### src/rtl/latch_sched_pkg.sv
// Shared types and helpers for the latch write scheduler: FSM state encoding and
// the phase-counter width calculation.
package latch_sched_pkg;

  typedef enum logic [2:0] {
    S_IDLE   = 3'd0,
    S_SETUP  = 3'd1,
    S_OPEN   = 3'd2,
    S_HOLD   = 3'd3,
    S_VERIFY = 3'd4
  } schedState_t;

  // Bits needed to count down from (longest phase - 1) to zero.
  function automatic int phaseWidth(input int setupCyc, input int openCyc, input int holdCyc);
    int longest;
    longest = setupCyc;
    if (openCyc > longest) longest = openCyc;
    if (holdCyc > longest) longest = holdCyc;
    return (longest <= 1) ? 1 : $clog2(longest);
  endfunction

endpackage

### src/rtl/latch_write_sched_if.sv
// Requester-side bus of the latch write scheduler: packed request/address/data
// vectors from the writers plus the one-hot grant and completion pulses.
interface latch_write_sched_if #(
  parameter int NREQ  = 4,
  parameter int AW    = 3,
  parameter int WIDTH = 32
);
  logic [NREQ-1:0]       req;
  logic [NREQ*AW-1:0]    req_addr;
  logic [NREQ*WIDTH-1:0] req_data;
  logic [NREQ-1:0]       gnt;
  logic [NREQ-1:0]       done;

  modport master (output req, req_addr, req_data, input gnt, done);
  modport slave  (input req, req_addr, req_data, output gnt, done);
endinterface

### src/rtl/latch_write_sched_arb.sv
// Combinational round-robin arbiter: first active request at or after the pointer
// wins, returned both as a one-hot vector and as an index.
module rr_arbiter #(
  parameter int NREQ = 4,
  parameter int PW   = (NREQ > 1) ? $clog2(NREQ) : 1
) (
  input  logic [NREQ-1:0] req,
  input  logic [PW-1:0]   pointer,
  output logic [NREQ-1:0] grantOh,
  output logic [PW-1:0]   grantIdx,
  output logic            anyReq
);

  int          cand;
  logic [PW-1:0] candIdx;

  always_comb begin
    grantOh  = '0;
    grantIdx = '0;
    anyReq   = 1'b0;
    cand     = 0;
    candIdx  = '0;
    for (int k = 0; k < NREQ; k++) begin
      cand    = (int'(pointer) + k) % NREQ;
      candIdx = PW'(cand);
      if (!anyReq && req[candIdx]) begin
        anyReq            = 1'b1;
        grantIdx          = candIdx;
        grantOh[candIdx]  = 1'b1;
      end
    end
  end

endmodule

### src/rtl/latch_write_sched.sv
// Write sequencer for a bank of level-sensitive latches: round-robin capture, then
// setup/open/hold gate phasing. Optional readback check enabled by LATCH_READBACK_EN.
module latch_write_sched
  import latch_sched_pkg::*;
#(
  parameter int NREQ      = 4,
  parameter int WIDTH     = 32,
  parameter int NLATCH    = 8,
  parameter int SETUP_CYC = 1,
  parameter int OPEN_CYC  = 1,
  parameter int HOLD_CYC  = 1
) (
  input  logic                 clock,
  input  logic                 reset_n,
  latch_write_sched_if.slave   bus,
  output logic [WIDTH-1:0]     lat_d,
  output logic [NLATCH-1:0]    lat_en,
  output logic                 busy
`ifdef LATCH_READBACK_EN
  ,
  input  logic [NLATCH*WIDTH-1:0] lat_q,
  output logic                    err
`endif
);

  localparam int AW = (NLATCH > 1) ? $clog2(NLATCH) : 1;
  localparam int PW = (NREQ > 1) ? $clog2(NREQ) : 1;
  localparam int CW = phaseWidth(SETUP_CYC, OPEN_CYC, HOLD_CYC);

  schedState_t       stateReg, stateNext;
  logic [CW-1:0]     phaseReg, phaseNext;
  logic [PW-1:0]     ptrReg, ptrNext;
  logic [PW-1:0]     winnerReg;
  logic [AW-1:0]     addrReg;
  logic [WIDTH-1:0]  dataReg;
  logic [NREQ-1:0]   gntReg, doneReg;
  logic [NLATCH-1:0] latEnReg;
  logic [NLATCH-1:0] decEn;
  logic [NREQ-1:0]   winnerOneHot;
  logic              capture, finish;

  logic [NREQ-1:0]   arbGrant;
  logic [PW-1:0]     arbIndex;
  logic              arbValid;
  logic [AW-1:0]     selAddr;
  logic [WIDTH-1:0]  selData;

  rr_arbiter #(.NREQ(NREQ)) uArb (
    .req      (bus.req),
    .pointer  (ptrReg),
    .grantOh  (arbGrant),
    .grantIdx (arbIndex),
    .anyReq   (arbValid)
  );

  assign selAddr = bus.req_addr[int'(arbIndex)*AW +: AW];
  assign selData = bus.req_data[int'(arbIndex)*WIDTH +: WIDTH];
  assign ptrNext = (int'(arbIndex) == NREQ - 1) ? '0 : arbIndex + 1'b1;

  // Out-of-range addresses match no decoder output, so the gate stays low for them.
  for (genvar gi = 0; gi < NLATCH; gi++) begin : gDec
    assign decEn[gi] = (addrReg == AW'(gi));
  end

  for (genvar gi = 0; gi < NREQ; gi++) begin : gWin
    assign winnerOneHot[gi] = (winnerReg == PW'(gi));
  end

  always_comb begin
    stateNext = stateReg;
    phaseNext = phaseReg;
    capture   = 1'b0;
    finish    = 1'b0;
    case (stateReg)
      S_IDLE: begin
        if (arbValid) begin
          stateNext = S_SETUP;
          phaseNext = CW'(SETUP_CYC - 1);
          capture   = 1'b1;
        end
      end
      S_SETUP: begin
        if (phaseReg == '0) begin
          stateNext = S_OPEN;
          phaseNext = CW'(OPEN_CYC - 1);
        end else begin
          phaseNext = phaseReg - 1'b1;
        end
      end
      S_OPEN: begin
        if (phaseReg == '0) begin
          stateNext = S_HOLD;
          phaseNext = CW'(HOLD_CYC - 1);
        end else begin
          phaseNext = phaseReg - 1'b1;
        end
      end
      S_HOLD: begin
        if (phaseReg == '0) begin
`ifdef LATCH_READBACK_EN
          stateNext = S_VERIFY;
          phaseNext = '0;
`else
          stateNext = S_IDLE;
          finish    = 1'b1;
`endif
        end else begin
          phaseNext = phaseReg - 1'b1;
        end
      end
`ifdef LATCH_READBACK_EN
      S_VERIFY: begin
        stateNext = S_IDLE;
        finish    = 1'b1;
      end
`endif
      default: stateNext = S_IDLE;
    endcase
  end

  // Gate is registered from the next state so it rises and falls exactly on phase edges.
  always_ff @(posedge clock or negedge reset_n) begin
    if (!reset_n) begin
      stateReg  <= S_IDLE;
      phaseReg  <= '0;
      ptrReg    <= '0;
      winnerReg <= '0;
      addrReg   <= '0;
      dataReg   <= '0;
      gntReg    <= '0;
      doneReg   <= '0;
      latEnReg  <= '0;
    end else begin
      stateReg <= stateNext;
      phaseReg <= phaseNext;
      gntReg   <= capture ? arbGrant : '0;
      doneReg  <= finish ? winnerOneHot : '0;
      latEnReg <= (stateNext == S_OPEN) ? decEn : '0;
      if (capture) begin
        ptrReg    <= ptrNext;
        winnerReg <= arbIndex;
        addrReg   <= selAddr;
        dataReg   <= selData;
      end
    end
  end

`ifdef LATCH_READBACK_EN
  logic [WIDTH-1:0] readWord;
  logic             errReg;

  always_comb begin
    readWord = '0;
    for (int i = 0; i < NLATCH; i++) begin
      if (decEn[i]) readWord = readWord | lat_q[i*WIDTH +: WIDTH];
    end
  end

  always_ff @(posedge clock or negedge reset_n) begin
    if (!reset_n) begin
      errReg <= 1'b0;
    end else if (stateReg == S_VERIFY && (|decEn) && readWord != dataReg) begin
      errReg <= 1'b1;
    end
  end

  assign err = errReg;
`endif

  assign bus.gnt  = gntReg;
  assign bus.done = doneReg;
  assign lat_d    = dataReg;
  assign lat_en   = latEnReg;
  assign busy     = (stateReg != S_IDLE);

endmodule

### src/flat_wrapper.sv
// flat-port wrapper written by rule: the top's interface ports become plain ports
module latch_write_sched_flat import latch_sched_pkg::*;
#(
  parameter int NREQ      = 4,
  parameter int WIDTH     = 32,
  parameter int NLATCH    = 8,
  parameter int SETUP_CYC = 1,
  parameter int OPEN_CYC  = 1,
  parameter int HOLD_CYC  = 1
)
  (clock, reset_n, lat_d, lat_en, busy, bus_req, bus_req_addr, bus_req_data, bus_gnt, bus_done);
  latch_write_sched_if #(.NREQ(NREQ), .AW(3), .WIDTH(WIDTH)) bus_i ();
  input  logic clock;
  input  logic reset_n;
  output logic [WIDTH-1:0] lat_d;
  output logic [NLATCH-1:0] lat_en;
  output logic busy;
  input wire logic [$bits(bus_i.req)-1:0] bus_req;
  input wire logic [$bits(bus_i.req_addr)-1:0] bus_req_addr;
  input wire logic [$bits(bus_i.req_data)-1:0] bus_req_data;
  output wire logic [$bits(bus_i.gnt)-1:0] bus_gnt;
  output wire logic [$bits(bus_i.done)-1:0] bus_done;
  assign bus_i.req = bus_req;
  assign bus_i.req_addr = bus_req_addr;
  assign bus_i.req_data = bus_req_data;
  assign bus_gnt = bus_i.gnt;
  assign bus_done = bus_i.done;
  latch_write_sched #(.NREQ(NREQ), .WIDTH(WIDTH), .NLATCH(NLATCH), .SETUP_CYC(SETUP_CYC), .OPEN_CYC(OPEN_CYC), .HOLD_CYC(HOLD_CYC)) u_core (.clock(clock), .reset_n(reset_n), .bus(bus_i), .lat_d(lat_d), .lat_en(lat_en), .busy(busy));
endmodule
### config.mk
export PLATFORM = asap7
export DESIGN_NAME = latch_write_sched_flat
export DESIGN_NICKNAME = d
export VERILOG_FILES = /design/src/rtl/latch_sched_pkg.sv /design/src/rtl/latch_write_sched_if.sv /design/src/rtl/latch_write_sched_arb.sv /design/src/rtl/latch_write_sched.sv /design/src/flat_wrapper.sv
export SDC_FILE = /design/constraint.sdc
export NUM_CORES = 1
export LEC_CHECK = 0
export ABC_AREA = 1
export BUFFER_PORTS_ARGS = -buffer_cell BUFx2_ASAP7_75t_R
export CORE_MARGIN = 2
export CORE_UTILIZATION = 51
export CORNER = BC
export DETAILED_ROUTE_END_ITERATION = 12
export PLACE_DENSITY = 0.91
export SLEW_MARGIN = 10
export SYNTH_ARGS = -nofsm -noshare
export SYNTH_HDL_FRONTEND = slang
export SYNTH_SLANG_ARGS = --single-unit
### constraint.sdc
# times in ps, capacitances in fF
create_clock -name clock -period 340 [get_ports clock]
set_input_delay 68 -clock clock [delete_from_list [all_inputs] [get_ports clock]]
set_output_delay 68 -clock clock [all_outputs]
set_load 10 [all_outputs]
### asap7_excerpts/config.mk
# From asap7/config.mk (excerpt)
# A value set with ?= is a default, which the design's own settings replace.
export DONT_USE_CELLS          = *x1p*_ASAP7* *xp*_ASAP7*
export DONT_USE_CELLS          += SDF* ICG*
export IO_PLACER_H             ?= M4
export IO_PLACER_V             ?= M5
export PLACE_DENSITY ?= 0.60
export MIN_ROUTING_LAYER       ?= M2
export MIN_CLK_ROUTING_LAYER   ?= M4
export MAX_ROUTING_LAYER       ?= M7
### asap7_excerpts/tech.lef
# From asap7/lef/asap7_tech_1x_201209.lef (excerpt)
LAYER M1
  TYPE ROUTING ;
  DIRECTION VERTICAL ;
  PITCH 0.036 ;
  WIDTH 0.018 ;
END M1
LAYER M2
  TYPE ROUTING ;
  DIRECTION HORIZONTAL ;
  WIDTH 0.018 ;
  PITCH 0.045 0.036 ;
END M2
LAYER M3
  TYPE ROUTING ;
  DIRECTION VERTICAL ;
  PITCH 0.036 ;
  WIDTH 0.018 ;
END M3
LAYER M4
  TYPE ROUTING ;
  DIRECTION HORIZONTAL ;
  PITCH 0.048 ;
  WIDTH 0.024 ;
END M4
LAYER M5
  TYPE ROUTING ;
  DIRECTION VERTICAL ;
  PITCH 0.048 ;
  WIDTH 0.024 ;
END M5
LAYER M6
  TYPE ROUTING ;
  DIRECTION HORIZONTAL ;
  PITCH 0.064 ;
  WIDTH 0.032 ;
END M6
LAYER M7
  TYPE ROUTING ;
  DIRECTION VERTICAL ;
  PITCH 0.064 ;
  WIDTH 0.032 ;
  TYPE ROUTING ;
  DIRECTION VERTICAL ;
END M7
# From asap7/lef/asap7sc7p5t_28_R_1x_220121a.lef (excerpt)
SITE asap7sc7p5t
  CLASS CORE ;
  SIZE 0.054 BY 0.270 ;
END asap7sc7p5t
### asap7_excerpts/setRC.tcl
# From asap7/setRC.tcl (excerpt)
# kohm/um and fF/um, for estimates until the routed wires are extracted.
set_layer_rc -layer M2 -resistance 4.62311E-02 -capacitance 1.84542E-01
set_layer_rc -layer M3 -resistance 3.63251E-02 -capacitance 1.53955E-01
set_layer_rc -layer M4 -resistance 2.03083E-02 -capacitance 1.89434E-01
set_layer_rc -layer M5 -resistance 1.93005E-02 -capacitance 1.71593E-01
set_layer_rc -layer M6 -resistance 1.18619E-02 -capacitance 1.76146E-01
set_layer_rc -layer M7 -resistance 1.25311E-02 -capacitance 1.47030E-01
set_wire_rc -signal -resistance 3.23151E-02 -capacitance 1.73323E-01
set_wire_rc -clock -resistance 5.13971E-02 -capacitance 1.44549E-01
### asap7_excerpts/cells.lib
/* An excerpt, not the whole library; the values are those that the flow read. It holds, for a
   selection of cell families, the type with the most instances after synthesis of run 1. It also
   covers part of the worst setup path after synthesis of run 1. Some of that path's arcs have their
   delay table, with only the index points near the path's slews and loads. Units and nominal
   conditions, the same in each file, are given once. Everything else is left out. */
/* asap7/lib/NLDM/asap7sc7p5t_AO_RVT_FF_nldm_211120.lib.gz */
library (asap7sc7p5t_AO_RVT_FF_nldm_211120) {
  delay_model : table_lookup;
  capacitive_load_unit (1,ff);
  leakage_power_unit : "1pW";
  time_unit : "1ps";
  voltage_unit : "1V";
  nom_temperature : 0;
  nom_voltage : 0.77;
  operating_conditions (PVT_0P77V_0C) {
    process : 1;
    temperature : 0;
    voltage : 0.77;
  }
  lu_table_template (delay_template_7x7_x1) {
    variable_1 : input_net_transition;
    variable_2 : total_output_net_capacitance;
  }
  cell (AOI21x1_ASAP7_75t_R) {
    area : 0.11664;
    pin (Y) {
      direction : output;
      function : "(!A1 * !B) + (!A2 * !B)";
      timing () {
        related_pin : "A2";
        timing_sense : negative_unate;
        timing_type : combinational;
        cell_rise (delay_template_7x7_x1) {
          index_1 ("10, 20");
          index_2 ("0.72, 1.44, 2.88");
          values ( \
            "8.77546, 10.6628, 14.3608", \
            "10.5845, 12.7651, 16.7629" \
          );
        }
      }
    }
    pin (A1) {
      direction : input;
      capacitance : 1.23979;
      rise_capacitance : 1.22328;
      fall_capacitance : 1.23979;
    }
    pin (A2) {
      direction : input;
      capacitance : 1.08977;
      rise_capacitance : 1.08884;
      fall_capacitance : 1.08977;
    }
    pin (B) {
      direction : input;
      capacitance : 1.24162;
      rise_capacitance : 1.24162;
      fall_capacitance : 1.23913;
    }
  }
}
/* asap7/lib/NLDM/asap7sc7p5t_INVBUF_RVT_FF_nldm_220122.lib.gz */
library (asap7sc7p5t_INVBUF_RVT_FF_nldm_211120) {
  lu_table_template (delay_template_7x7_x1) {
    variable_1 : input_net_transition;
    variable_2 : total_output_net_capacitance;
  }
  cell (BUFx6f_ASAP7_75t_R) {
    area : 0.1458;
    pin (Y) {
      direction : output;
      function : "A";
      timing () {
        related_pin : "A";
        timing_sense : positive_unate;
        timing_type : combinational;
        cell_rise (delay_template_7x7_x1) {
          index_1 ("20, 40");
          index_2 ("11.52, 23.04");
          values ( \
            "19.9247, 25.3504", \
            "23.5191, 28.9429" \
          );
        }
      }
    }
    pin (A) {
      direction : input;
      capacitance : 1.33316;
      rise_capacitance : 1.33316;
      fall_capacitance : 1.32962;
    }
  }
  cell (INVx1_ASAP7_75t_R) {
    area : 0.04374;
    leakage_power () {
      value : 32.6162;
    }
    pin (Y) {
      direction : output;
      function : "!A";
    }
    pin (A) {
      direction : input;
      capacitance : 0.683716;
      rise_capacitance : 0.683678;
      fall_capacitance : 0.683716;
    }
  }
}
/* asap7/lib/NLDM/asap7sc7p5t_SIMPLE_RVT_FF_nldm_211120.lib.gz */
library (asap7sc7p5t_SIMPLE_RVT_FF_nldm_250407) {
  lu_table_template (delay_template_7x7) {
    variable_1 : input_net_transition;
    variable_2 : total_output_net_capacitance;
  }
  cell (AND2x2_ASAP7_75t_R) {
    area : 0.08748;
    cell_leakage_power : 91.3895;
    leakage_power () {
      value : 91.3895;
    }
    pin (Y) {
      direction : output;
      function : "(A * B)";
    }
    pin (A) {
      direction : input;
      capacitance : 0.565527;
      rise_capacitance : 0.565527;
      fall_capacitance : 0.554236;
    }
    pin (B) {
      direction : input;
      capacitance : 0.577011;
      rise_capacitance : 0.576139;
      fall_capacitance : 0.577011;
    }
  }
  cell (NAND2x1_ASAP7_75t_R) {
    area : 0.08748;
    cell_leakage_power : 73.0228;
    leakage_power () {
      value : 73.0228;
    }
    pin (Y) {
      direction : output;
      function : "(!A) + (!B)";
    }
    pin (A) {
      direction : input;
      capacitance : 1.07898;
      rise_capacitance : 1.07898;
      fall_capacitance : 1.04531;
    }
    pin (B) {
      direction : input;
      capacitance : 1.08055;
      rise_capacitance : 1.07894;
      fall_capacitance : 1.08055;
    }
  }
  cell (NAND2x2_ASAP7_75t_R) {
    area : 0.1458;
    pin (Y) {
      direction : output;
      function : "(!A) + (!B)";
      timing () {
        related_pin : "B";
        timing_sense : negative_unate;
        timing_type : combinational;
        cell_rise (delay_template_7x7) {
          index_1 ("10, 20");
          index_2 ("2.88, 5.76, 11.52, 23.04");
          values ( \
            "10.0419, 14.0515, 21.8378, 37.182", \
            "12.9648, 17.418, 25.23, 40.6147" \
          );
        }
      }
    }
    pin (A) {
      direction : input;
      capacitance : 2.09909;
      rise_capacitance : 2.09909;
      fall_capacitance : 2.03619;
    }
    pin (B) {
      direction : input;
      capacitance : 2.22176;
      rise_capacitance : 2.21795;
      fall_capacitance : 2.22176;
    }
  }
  cell (NOR2x2_ASAP7_75t_R) {
    area : 0.1458;
    pin (Y) {
      direction : output;
      function : "(!A * !B)";
      timing () {
        related_pin : "B";
        timing_sense : negative_unate;
        timing_type : combinational;
        cell_rise (delay_template_7x7) {
          index_1 ("10, 20");
          index_2 ("2.88, 5.76, 11.52, 23.04");
          values ( \
            "9.57951, 13.4041, 20.9057, 35.7729", \
            "12.0381, 16.54, 24.08, 38.9748" \
          );
        }
      }
    }
    pin (A) {
      direction : input;
      capacitance : 2.10831;
      rise_capacitance : 2.03878;
      fall_capacitance : 2.10831;
    }
    pin (B) {
      direction : input;
      capacitance : 2.22658;
      rise_capacitance : 2.22658;
      fall_capacitance : 2.22236;
    }
  }
}
Use of the excerpt's cells after synthesis of run 1

Cells by type:

| library cell     | count | area of all instances (µm²) |
|---|---|---|
| INVx1            | 111   | 4.855 |
| NAND2x1          | 92    | 8.048 |
| AND2x2           | 87    | 7.611 |
| AOI21x1          | 46    | 5.365 |
| BUFx6f           | 4     | 0.583 |
| NOR2x2           | 3     | 0.437 |
| NAND2x2          | 1     | 0.146 |
| other types (19) | 242   | 40.387 |
| all cells        | 586   | 67.432 |

Worst setup path after synthesis of run 1, arc by arc

No wires, ideal clock.

Kind: input -> register
Arrival at the input port: 68.0 ps

Arcs:

| library cell | pins    | edges        | input slew (ps) | load capacitance (fF) | cell delay (ps) |
|---|---|---|---|---|---|
| NOR2x1       | B to Y  | rise to fall | 0.0             | 2.88                  | 9.5 |
| NOR2x1       | B to Y  | fall to rise | 19.9            | 1.56                  | 12.3 |
| NAND2x1      | B to Y  | rise to fall | 15.8            | 2.91                  | 12.7 |
| NAND2x2      | B to Y  | fall to rise | 17.5            | 6.74                  | 17.9 |
| NOR2x2       | A to Y  | rise to fall | 26.8            | 4.35                  | 16.5 |
| AOI21x1      | A2 to Y | fall to rise | 19.2            | 1.08                  | 11.5 |
| NAND2x1      | B to Y  | rise to fall | 13.8            | 2.44                  | 11.1 |
| BUFx6f       | A to Y  | fall to fall | 15.2            | 11.63                 | 19.4 |
| NOR2x2       | B to Y  | fall to rise | 13.4            | 9.14                  | 18.9 |
| BUFx6f       | A to Y  | rise to rise | 33.5            | 13.78                 | 23.4 |
| OAI21x1      | B to Y  | rise to fall | 17.8            | 1.05                  | 10.1 |
| NAND2x1      | A to Y  | fall to rise | 12.1            | 0.62                  | 9.7 |

Arrival: 241.0 ps
Required time: 325.0 ps
Path slack: 84.0 ps

==> flow_summary_export.csv, run 1 <==
group,metric,value,unit
sta,max_freq,2.86,GHz
run_status,failed_checks,"negative setup slack",
detailed_routing,wl_m2,518,um
place,globalplace.congestion,0.541,
logic_synthesis,seq_area_frac_synth,0.320,
cts,cts.htree.levels,3,
detailed_routing,detail-route-antenna-nets,0,
detailed_routing,detailroute.wirelength.m4,180,um
setup_path,cp_data_arrival_time,391,ps
die,fp.dieH,15.5,um
sta,tns,-60.9,ps
detailed_routing,route.vias.total,5436,
cts,cts-hold-fix-buffers,0,
final_layout,layout.area.seq,21.6,um^2
setup_path,largest_fanout_of_any_net_on_the_critical_path,89,
final_layout,post_route_cells_drive_above_1_share,0.388,
sta,setup_slack,-9.90,ps
logic_synthesis,syn_inst,586,
cts,cts.clk_slew.worst_paths,16,ps
die,floorplan.initialDensity,0.535,
final_layout,post-route-util,0.687,
global_route,first_global_vias,5223,
job,maxCapViolations,0,
setup_path,crit_path_frequent_cell,"NAND2x1_ASAP7_75t_R",
final_layout,insertedDiodeCount,0,
global_route,global_route.usage.m4,0.0313,
final_layout,nFillCells,670,
cts,numClockSinks,57,
logic_synthesis,synthesized_area_divided_by_synthesized_cell_count,0.115,um^2
logic_synthesis,synth-xor-area-share,0.00714,
logic_synthesis,yosys_cell_types,26,
logic_synthesis,synth.cell_area,67.4,um^2
die,io_pins,195,
detailed_routing,m3_length,734,um
detailed_routing,viasPerCell,5.92,
logic_synthesis,synth_comb_area_leader,"simple AND/OR/NAND/NOR gates",
power_and_ir_drop,power_density,35900,mW/mm^2
sta,worst_slew_pin_slew,198,ps
setup_path,crit_slowest_cell,"DFFASRHQNx1_ASAP7_75t_R",
detailed_routing,drt-wirelength-per-cell,1.80,um
setup_path,timing.critical_path.max_delay_family,"simple AND/OR/NAND/NOR gates",
logic_synthesis,synth-compound-area-share,0.214,
setup_path,worstPathRequired,381,ps
detailed_routing,remaining_design_rule_violation_count,0,
global_route,grt_max_degree,90,
setup_path,critical_path.max_stage_delay,40,ps
sta,timing.final.max_slew_violations,0,
detailed_routing,detail_route.first_pass.iterations,3,
global_route,grt-ovfl-total,0,
die,die-area,240,um^2
logic_synthesis,synth-adder-area-share,0,
power_and_ir_drop,vdd.ir_drop.worst,15.9,mV
place,place.detailed.hpwl,1390,um
global_route,m3_usage,0.155,
cts,clockBufferDepth,2,
sta,timing.slew.headroom,0.381,
detailed_routing,detailedRoute.firstIterationViolations,77,
global_route,globalRoute.busiestLayer,"M2",
sta,timing.final.setup_violations,9,
logic_synthesis,synth.yosys.warnings,1,
cts,cts_made_buffers,9,
global_route,grt_pass1_wl,2580,um
place,port-buffer-count,194,
cts,ctsRootBufferMaster,"BUFx4_ASAP7_75t_R",
sta,rsz0062_at_grt,"no",
final_layout,area_growth_syn_to_layout,28.5,%
global_route,global_route.usage.total,0.0830,
worst_hold_path,holdCritPathClass,"flop to flop",
logic_synthesis,yosys_register_bits,57,
die,coreArea,126,um^2
sta,final.min_clock_period,350,ps
die,die_width,15.5,um
final_layout,final_net_count,977,
sta,clock_skew,2.81,ps
logic_synthesis,yosys.area_share.simple,0.336,
setup_path,timing.setup.critical_path_class,"flop to flop",
detailed_routing,detail_route.wirelength,1650,um
setup_path,crit_chain,"BUFx5 -> NOR2x1 -> NOR2x1 -> NAND2x1 -> NAND2x2 -> NOR2x1 -> NAND2x1 -> OAI21x1 -> BUFx24 -> NAND2x1 -> OAI21x1 -> AOI21x1 -> NAND2x1",
final_layout,multi_input_comb_area,37.6,um^2
power_and_ir_drop,leakagePower,46.9,nW
setup_path,critical_path.endpoint_type,"flop",
global_route,m2_usage_in_global_routing,0.157,
cts,clock_latency,46,ps
sta,final_hold_viol_count,0,
run_status,run_status,"complete, but fails checks",
die,num_rows,41,
sta,period_share,1.03,
setup_path,critPathBufInv,2,
setup_path,worstSetupStartpointType,"flop",
cts,cts_tree,"built",
path summary, 6_finish.rpt:
check / start / to / slack, ps / cells past startpoint
setup / recovery: u_core.ptrReg[0] / u_core.addrReg[1] / -10 / 13
hold / removal: u_core.winnerReg[1] / u_core.bus.done[1] / 45 / 1
setup reg to reg: u_core.ptrReg[0] / u_core.addrReg[1] / -10 / 13
hold reg to reg: u_core.winnerReg[1] / u_core.bus.done[1] / 45 / 1
max in group asynchronous: reset_n / u_core.bus.gnt[2] / 246 / 1
min in group asynchronous: reset_n / u_core.lat_d[30] / 56 / 1
final cells by class:
type	count	share of cell area
tie	57	0.0288
multi-input combinational	385	0.434
timing repair buffer	208	0.182
sequential	57	0.249
inverter	113	0.0580
clock buffer	11	0.0160
tap	82	0.0276
clock inverter	5	0.00505
metal layers:
layer	vias up	part of all wire
M7	-	0
M6	0	0
M1	2199	-
M3	362	0.44
M5	0	0.13
M2	2723	0.31
M4	152	0.11
synthesized netlist by cell type:
library cell | instances | area (um^2)
AO221x1_ASAP7_75t_R | 1 | 0.146
NOR2x1_ASAP7_75t_R | 55 | 4.81
BUFx3_ASAP7_75t_R | 9 | 0.787
AND3x1_ASAP7_75t_R | 15 | 1.31
OAI21x1_ASAP7_75t_R | 59 | 6.88
XOR2x2_ASAP7_75t_R | 2 | 0.321
AOI21x1_ASAP7_75t_R | 46 | 5.37
OA21x2_ASAP7_75t_R | 3 | 0.306
INVx3_ASAP7_75t_R | 1 | 0.0729
NOR2x2_ASAP7_75t_R | 3 | 0.437
DFFASRHQNx1_ASAP7_75t_R | 57 | 21.6
BUFx2_ASAP7_75t_R | 14 | 1.02
NAND2x1_ASAP7_75t_R | 92 | 8.05
BUFx6f_ASAP7_75t_R | 4 | 0.583
AO21x1_ASAP7_75t_R | 15 | 1.31
AOI22x1_ASAP7_75t_R | 2 | 0.292
AO32x1_ASAP7_75t_R | 1 | 0.117
AND2x4_ASAP7_75t_R | 1 | 0.146
NAND2x2_ASAP7_75t_R | 1 | 0.146
XNOR2x2_ASAP7_75t_R | 1 | 0.160
TIEHIx1_ASAP7_75t_R | 1 | 0.0437
INVx5_ASAP7_75t_R | 1 | 0.102
INVx1_ASAP7_75t_R | 111 | 4.86
NOR3x1_ASAP7_75t_R | 1 | 0.160
BUFx12f_ASAP7_75t_R | 3 | 0.787
AND2x2_ASAP7_75t_R | 87 | 7.61
layout by cell type, fill, tap and decap left out, types with 3 or more instances in the layout:
cell type	netlist	layout
BUFx2_ASAP7_75t_R	14	194
INVx1_ASAP7_75t_R	111	111
NAND2x1_ASAP7_75t_R	92	92
AND2x2_ASAP7_75t_R	87	87
OAI21x1_ASAP7_75t_R	59	59
DFFASRHQNx1_ASAP7_75t_R	57	57
TIEHIx1_ASAP7_75t_R	1	57
NOR2x1_ASAP7_75t_R	55	55
AOI21x1_ASAP7_75t_R	46	46
AND3x1_ASAP7_75t_R	15	15
AO21x1_ASAP7_75t_R	15	15
BUFx3_ASAP7_75t_R	9	12
BUFx4_ASAP7_75t_R	0	9
INVx5_ASAP7_75t_R	1	3
NOR2x2_ASAP7_75t_R	3	3
INVx3_ASAP7_75t_R	1	3
OA21x2_ASAP7_75t_R	3	3
per-stage QoR:
step | worst slack, ps | hold slack [ps] | std cells | total power, mW | cell area, um^2
final | -9.90 | 44.6 | 918 | 3.11 | 86.7
after global routing | 0.816 | 43.0 | 918 | 3.23 | 86.7
after CTS | 39.1 | 44.2 | 916 | 3.09 | 86.5
after detailed placement | 42.2 | 45.6 | 900 | 2.87 | 84.6
after global placement | 47.4 | 44.7 | 900 | 2.85 | 84.6
after floorplan | 84.0 | 44.0 | 642 | 2.65 | 69.9
logic make-up (layout without fill, tap and decap cells):
kind of cell,count (synthesis),after routing
and+or+nand+nor,255,255
buffers and inverters,143,337
AOI/OAI and AO/OA,127,127
DFF,57,57
xor gates and xnor gates,3,3
other,1,57
state kept, by name, summed over array words and instances (netlist names):
name	flops
u_core.lat_d	32
u_core.lat_en	8
u_core.bus.done	4
u_core.bus.gnt	4
u_core.addrReg	3
u_core.ptrReg	2
u_core.stateReg	2
u_core.winnerReg	2
power by group:
part | total (mW) | internal, mW | switching, mW
clock network | 0.218 | 0.112 | 0.106
logic | 2.44 | 0.888 | 1.55
registers | 0.454 | 0.401 | 0.0525
timing repair:
action	in CTS	in global routing
setup buffers	0	2
gates resized for setup	0	2
endpoints found under the setup margin	0	8
Note: power is estimated with default switching activity, not from simulation.
==> inputs of run 2 (changes only) <==
--- a/config.mk
+++ b/config.mk
@@ -8,10 +8,11 @@
 export ABC_AREA = 1
 export BUFFER_PORTS_ARGS = -buffer_cell BUFx2_ASAP7_75t_R
 export CORE_MARGIN = 2
-export CORE_UTILIZATION = 51
+export CORE_UTILIZATION = 49
 export CORNER = BC
 export DETAILED_ROUTE_END_ITERATION = 12
-export PLACE_DENSITY = 0.91
+export HOLD_SLACK_MARGIN = 8.0
+export PLACE_DENSITY = 0.88
 export SLEW_MARGIN = 10
 export SYNTH_ARGS = -nofsm -noshare
 export SYNTH_HDL_FRONTEND = slang
==> flow_summary_export.csv, run 2 (same netlist as run 1, synthesis figures left out) <==
group,metric,value,unit
run_status,run_status,"finished clean",
setup_path,r2r-start,"u_core.ptrReg[0]",
global_route,grt-ovfl-total,0,
die,coreArea,132,um^2
worst_hold_path,holdPathEnd,"u_core.bus.done[0]",
sta,period_share,0.999,
sta,final.min_clock_period,340,ps
cts,cts-resized-gates,0,
detailed_routing,detail_route.wirelength,1680,um
sta,clock_skew,2.97,ps
final_layout,final_net_count,972,
detailed_routing,remaining_design_rule_violation_count,0,
die,die-area,247,um^2
cts,ctsRootBufferMaster,"BUFx4_ASAP7_75t_R",
cts,numClockSinks,57,
sta,rsz0062_at_grt,"no",
sta,timing.slew.headroom,0.388,
sta,max_freq,2.94,GHz
place,port-buffer-count,194,
global_route,first_global_vias,5295,
job,maxCapViolations,0,
cts,cts.htree.levels,3,
sta,final_hold_viol_count,0,
setup_path,r2r_end,"u_core.lat_d[13]",
setup_path,crit_chain,"BUFx3 -> NOR2x1 -> NOR2x1 -> NAND2x1 -> NAND2x2 -> NOR2x1 -> NAND2x1 -> OAI21x1 -> BUFx24 -> NAND2x1 -> OAI21x1 -> AOI21x1 -> NAND2x1",
global_route,grt_max_degree,120,
die,floorplan.initialDensity,0.510,
setup_path,critPathBufInv,2,
cts,clock_latency,46,ps
sta,timing.final.max_slew_violations,0,
final_layout,post_route_cells_drive_above_1_share,0.387,
die,die_width,15.7,um
detailed_routing,detailedRoute.firstIterationViolations,109,
final_layout,most_used_cells_in_the_layout_excluding_fill_and_tap_cells,"194 x BUFx2_ASAP7_75t_R, 111 x INVx1_ASAP7_75t_R, 89 x NAND2x1_ASAP7_75t_R, 85 x AND2x2_ASAP7_75t_R, 59 x OAI21x1_ASAP7_75t_R",
setup_path,largest_fanout_of_any_net_on_the_critical_path,119,
setup_path,timing.setup.critical_path_class,"flop to flop",
detailed_routing,detail-route-antenna-nets,0,
sta,tns,0,ps
cts,clockBufferDepth,2,
sta,timing.final.setup_violations,0,
final_layout,most_common_cell_after_layout_fill_and_taps_aside,"BUFx2_ASAP7_75t_R",
detailed_routing,viasPerCell,5.99,
cts,cts-hold-fix-buffers,0,
setup_path,worstPathRequired,382,ps
die,num_rows,42,
place,globalplace.congestion,0.552,
setup_path,crit_slowest_cell,"DFFASRHQNx1_ASAP7_75t_R",
cts,cts_tree,"built",
sta,worst_slew_pin_slew,196,ps
cts,cts.clk_slew.worst_paths,17,ps
setup_path,worst-r2r-setup-slack,0.2,ps
worst_hold_path,min_path_cells,1,
setup_path,reg2reg_depth,13,
detailed_routing,detail_route.first_pass.iterations,4,
cts,cts_made_buffers,9,
global_route,grt_pass1_wl,2630,um
place,place.detailed.hpwl,1380,um
die,fp.dieH,15.7,um
detailed_routing,route.vias.total,5479,
setup_path,critical_path.max_stage_delay,41,ps
cts,post_cts_setup_buffer_count,0,
detailed_routing,drt-wirelength-per-cell,1.83,um
setup_path,crit_path_frequent_cell,"NAND2x1_ASAP7_75t_R",
setup_path,worstSetupStartpointType,"flop",
setup_path,cp_data_arrival_time,381,ps
worst_hold_path,holdCritPathClass,"flop to flop",
final_layout,area_growth_syn_to_layout,28.9,%
final_layout,largest_register_ffs,32,
setup_path,timing.critical_path.max_delay_family,"simple AND/OR/NAND/NOR gates",
worst_hold_path,worst_hold_startpoint,"u_core.winnerReg[0]",
final_layout,insertedDiodeCount,0,
setup_path,critical_path.endpoint_type,"flop",
global_route,global_route.usage.total,0.0834,
die,io_pins,195,
run 2: cell types whose count changed in the layout (fill, tap and decap cells not counted), moves of 2 or more:
cell	change
INVx4_ASAP7_75t_R	+2
NAND2x2_ASAP7_75t_R	+3
AND2x4_ASAP7_75t_R	+2
NAND2x1_ASAP7_75t_R	-3
BUFx3_ASAP7_75t_R	-5
INVx5_ASAP7_75t_R	-2
AND2x2_ASAP7_75t_R	-2
INVx3_ASAP7_75t_R	-2
run 2: final cells by class:
cell class	instances	area [um^2]
Clock buffer	12	1.56
Clock inverter	4	0.583
Fill cell	722	45.3
Inverter	113	5.03
Multi-Input combinational cell	385	37.9
Sequential cell	57	21.6
Tap cell	84	2.45
Tie cell	57	2.49
Timing Repair Buffer	203	15.3
run 2: metal layers:
metal	vias to the layer above	track usage	wire length, um
M1	2189	-	-
M3	372	0.154	733
M5	0	0.0630	216
M2	2770	0.161	528
M4	148	0.0354	199
M7	-	0	0
M6	0	0	0
run 2: worst max path at each step:
stage                                start          endpoint  slack (ps)  cells past startpoint
after floorplan                 bus_req[3]  u_core.lat_d[13]          84                     12
after global placement          bus_req[2]  u_core.lat_d[28]          45                     12
after detailed placement  u_core.ptrReg[0]   u_core.lat_d[5]          37                     13
after CTS                 u_core.ptrReg[0]   u_core.lat_d[5]          33                     13
after global routing      u_core.ptrReg[0]   u_core.lat_d[6]           9                     13
final                     u_core.ptrReg[0]  u_core.lat_d[13]         0.2                     13
run 2: through the flow:
| step | hold slack [ps] | instance area, um^2 | worst slack (ps) | util | cells |
|---|---|---|---|---|---|
| after global routing | 43.1 | 86.9 | 8.77 | 0.657 | 915 |
| after CTS | 43.6 | 86.6 | 33.4 | 0.655 | 915 |
| after floorplan | 44.0 | 69.9 | 84.0 | - | 642 |
| after detailed placement | 46.1 | 84.5 | 37.3 | 0.639 | 899 |
| after global placement | 45.6 | 84.5 | 44.7 | 0.639 | 899 |
| final | 44.7 | 86.9 | 0.202 | 0.657 | 915 |
Power of run 2 is left out: the tool's default activity adds up to more than one toggle a clock period on the data nets, which glitch-free logic cannot reach.
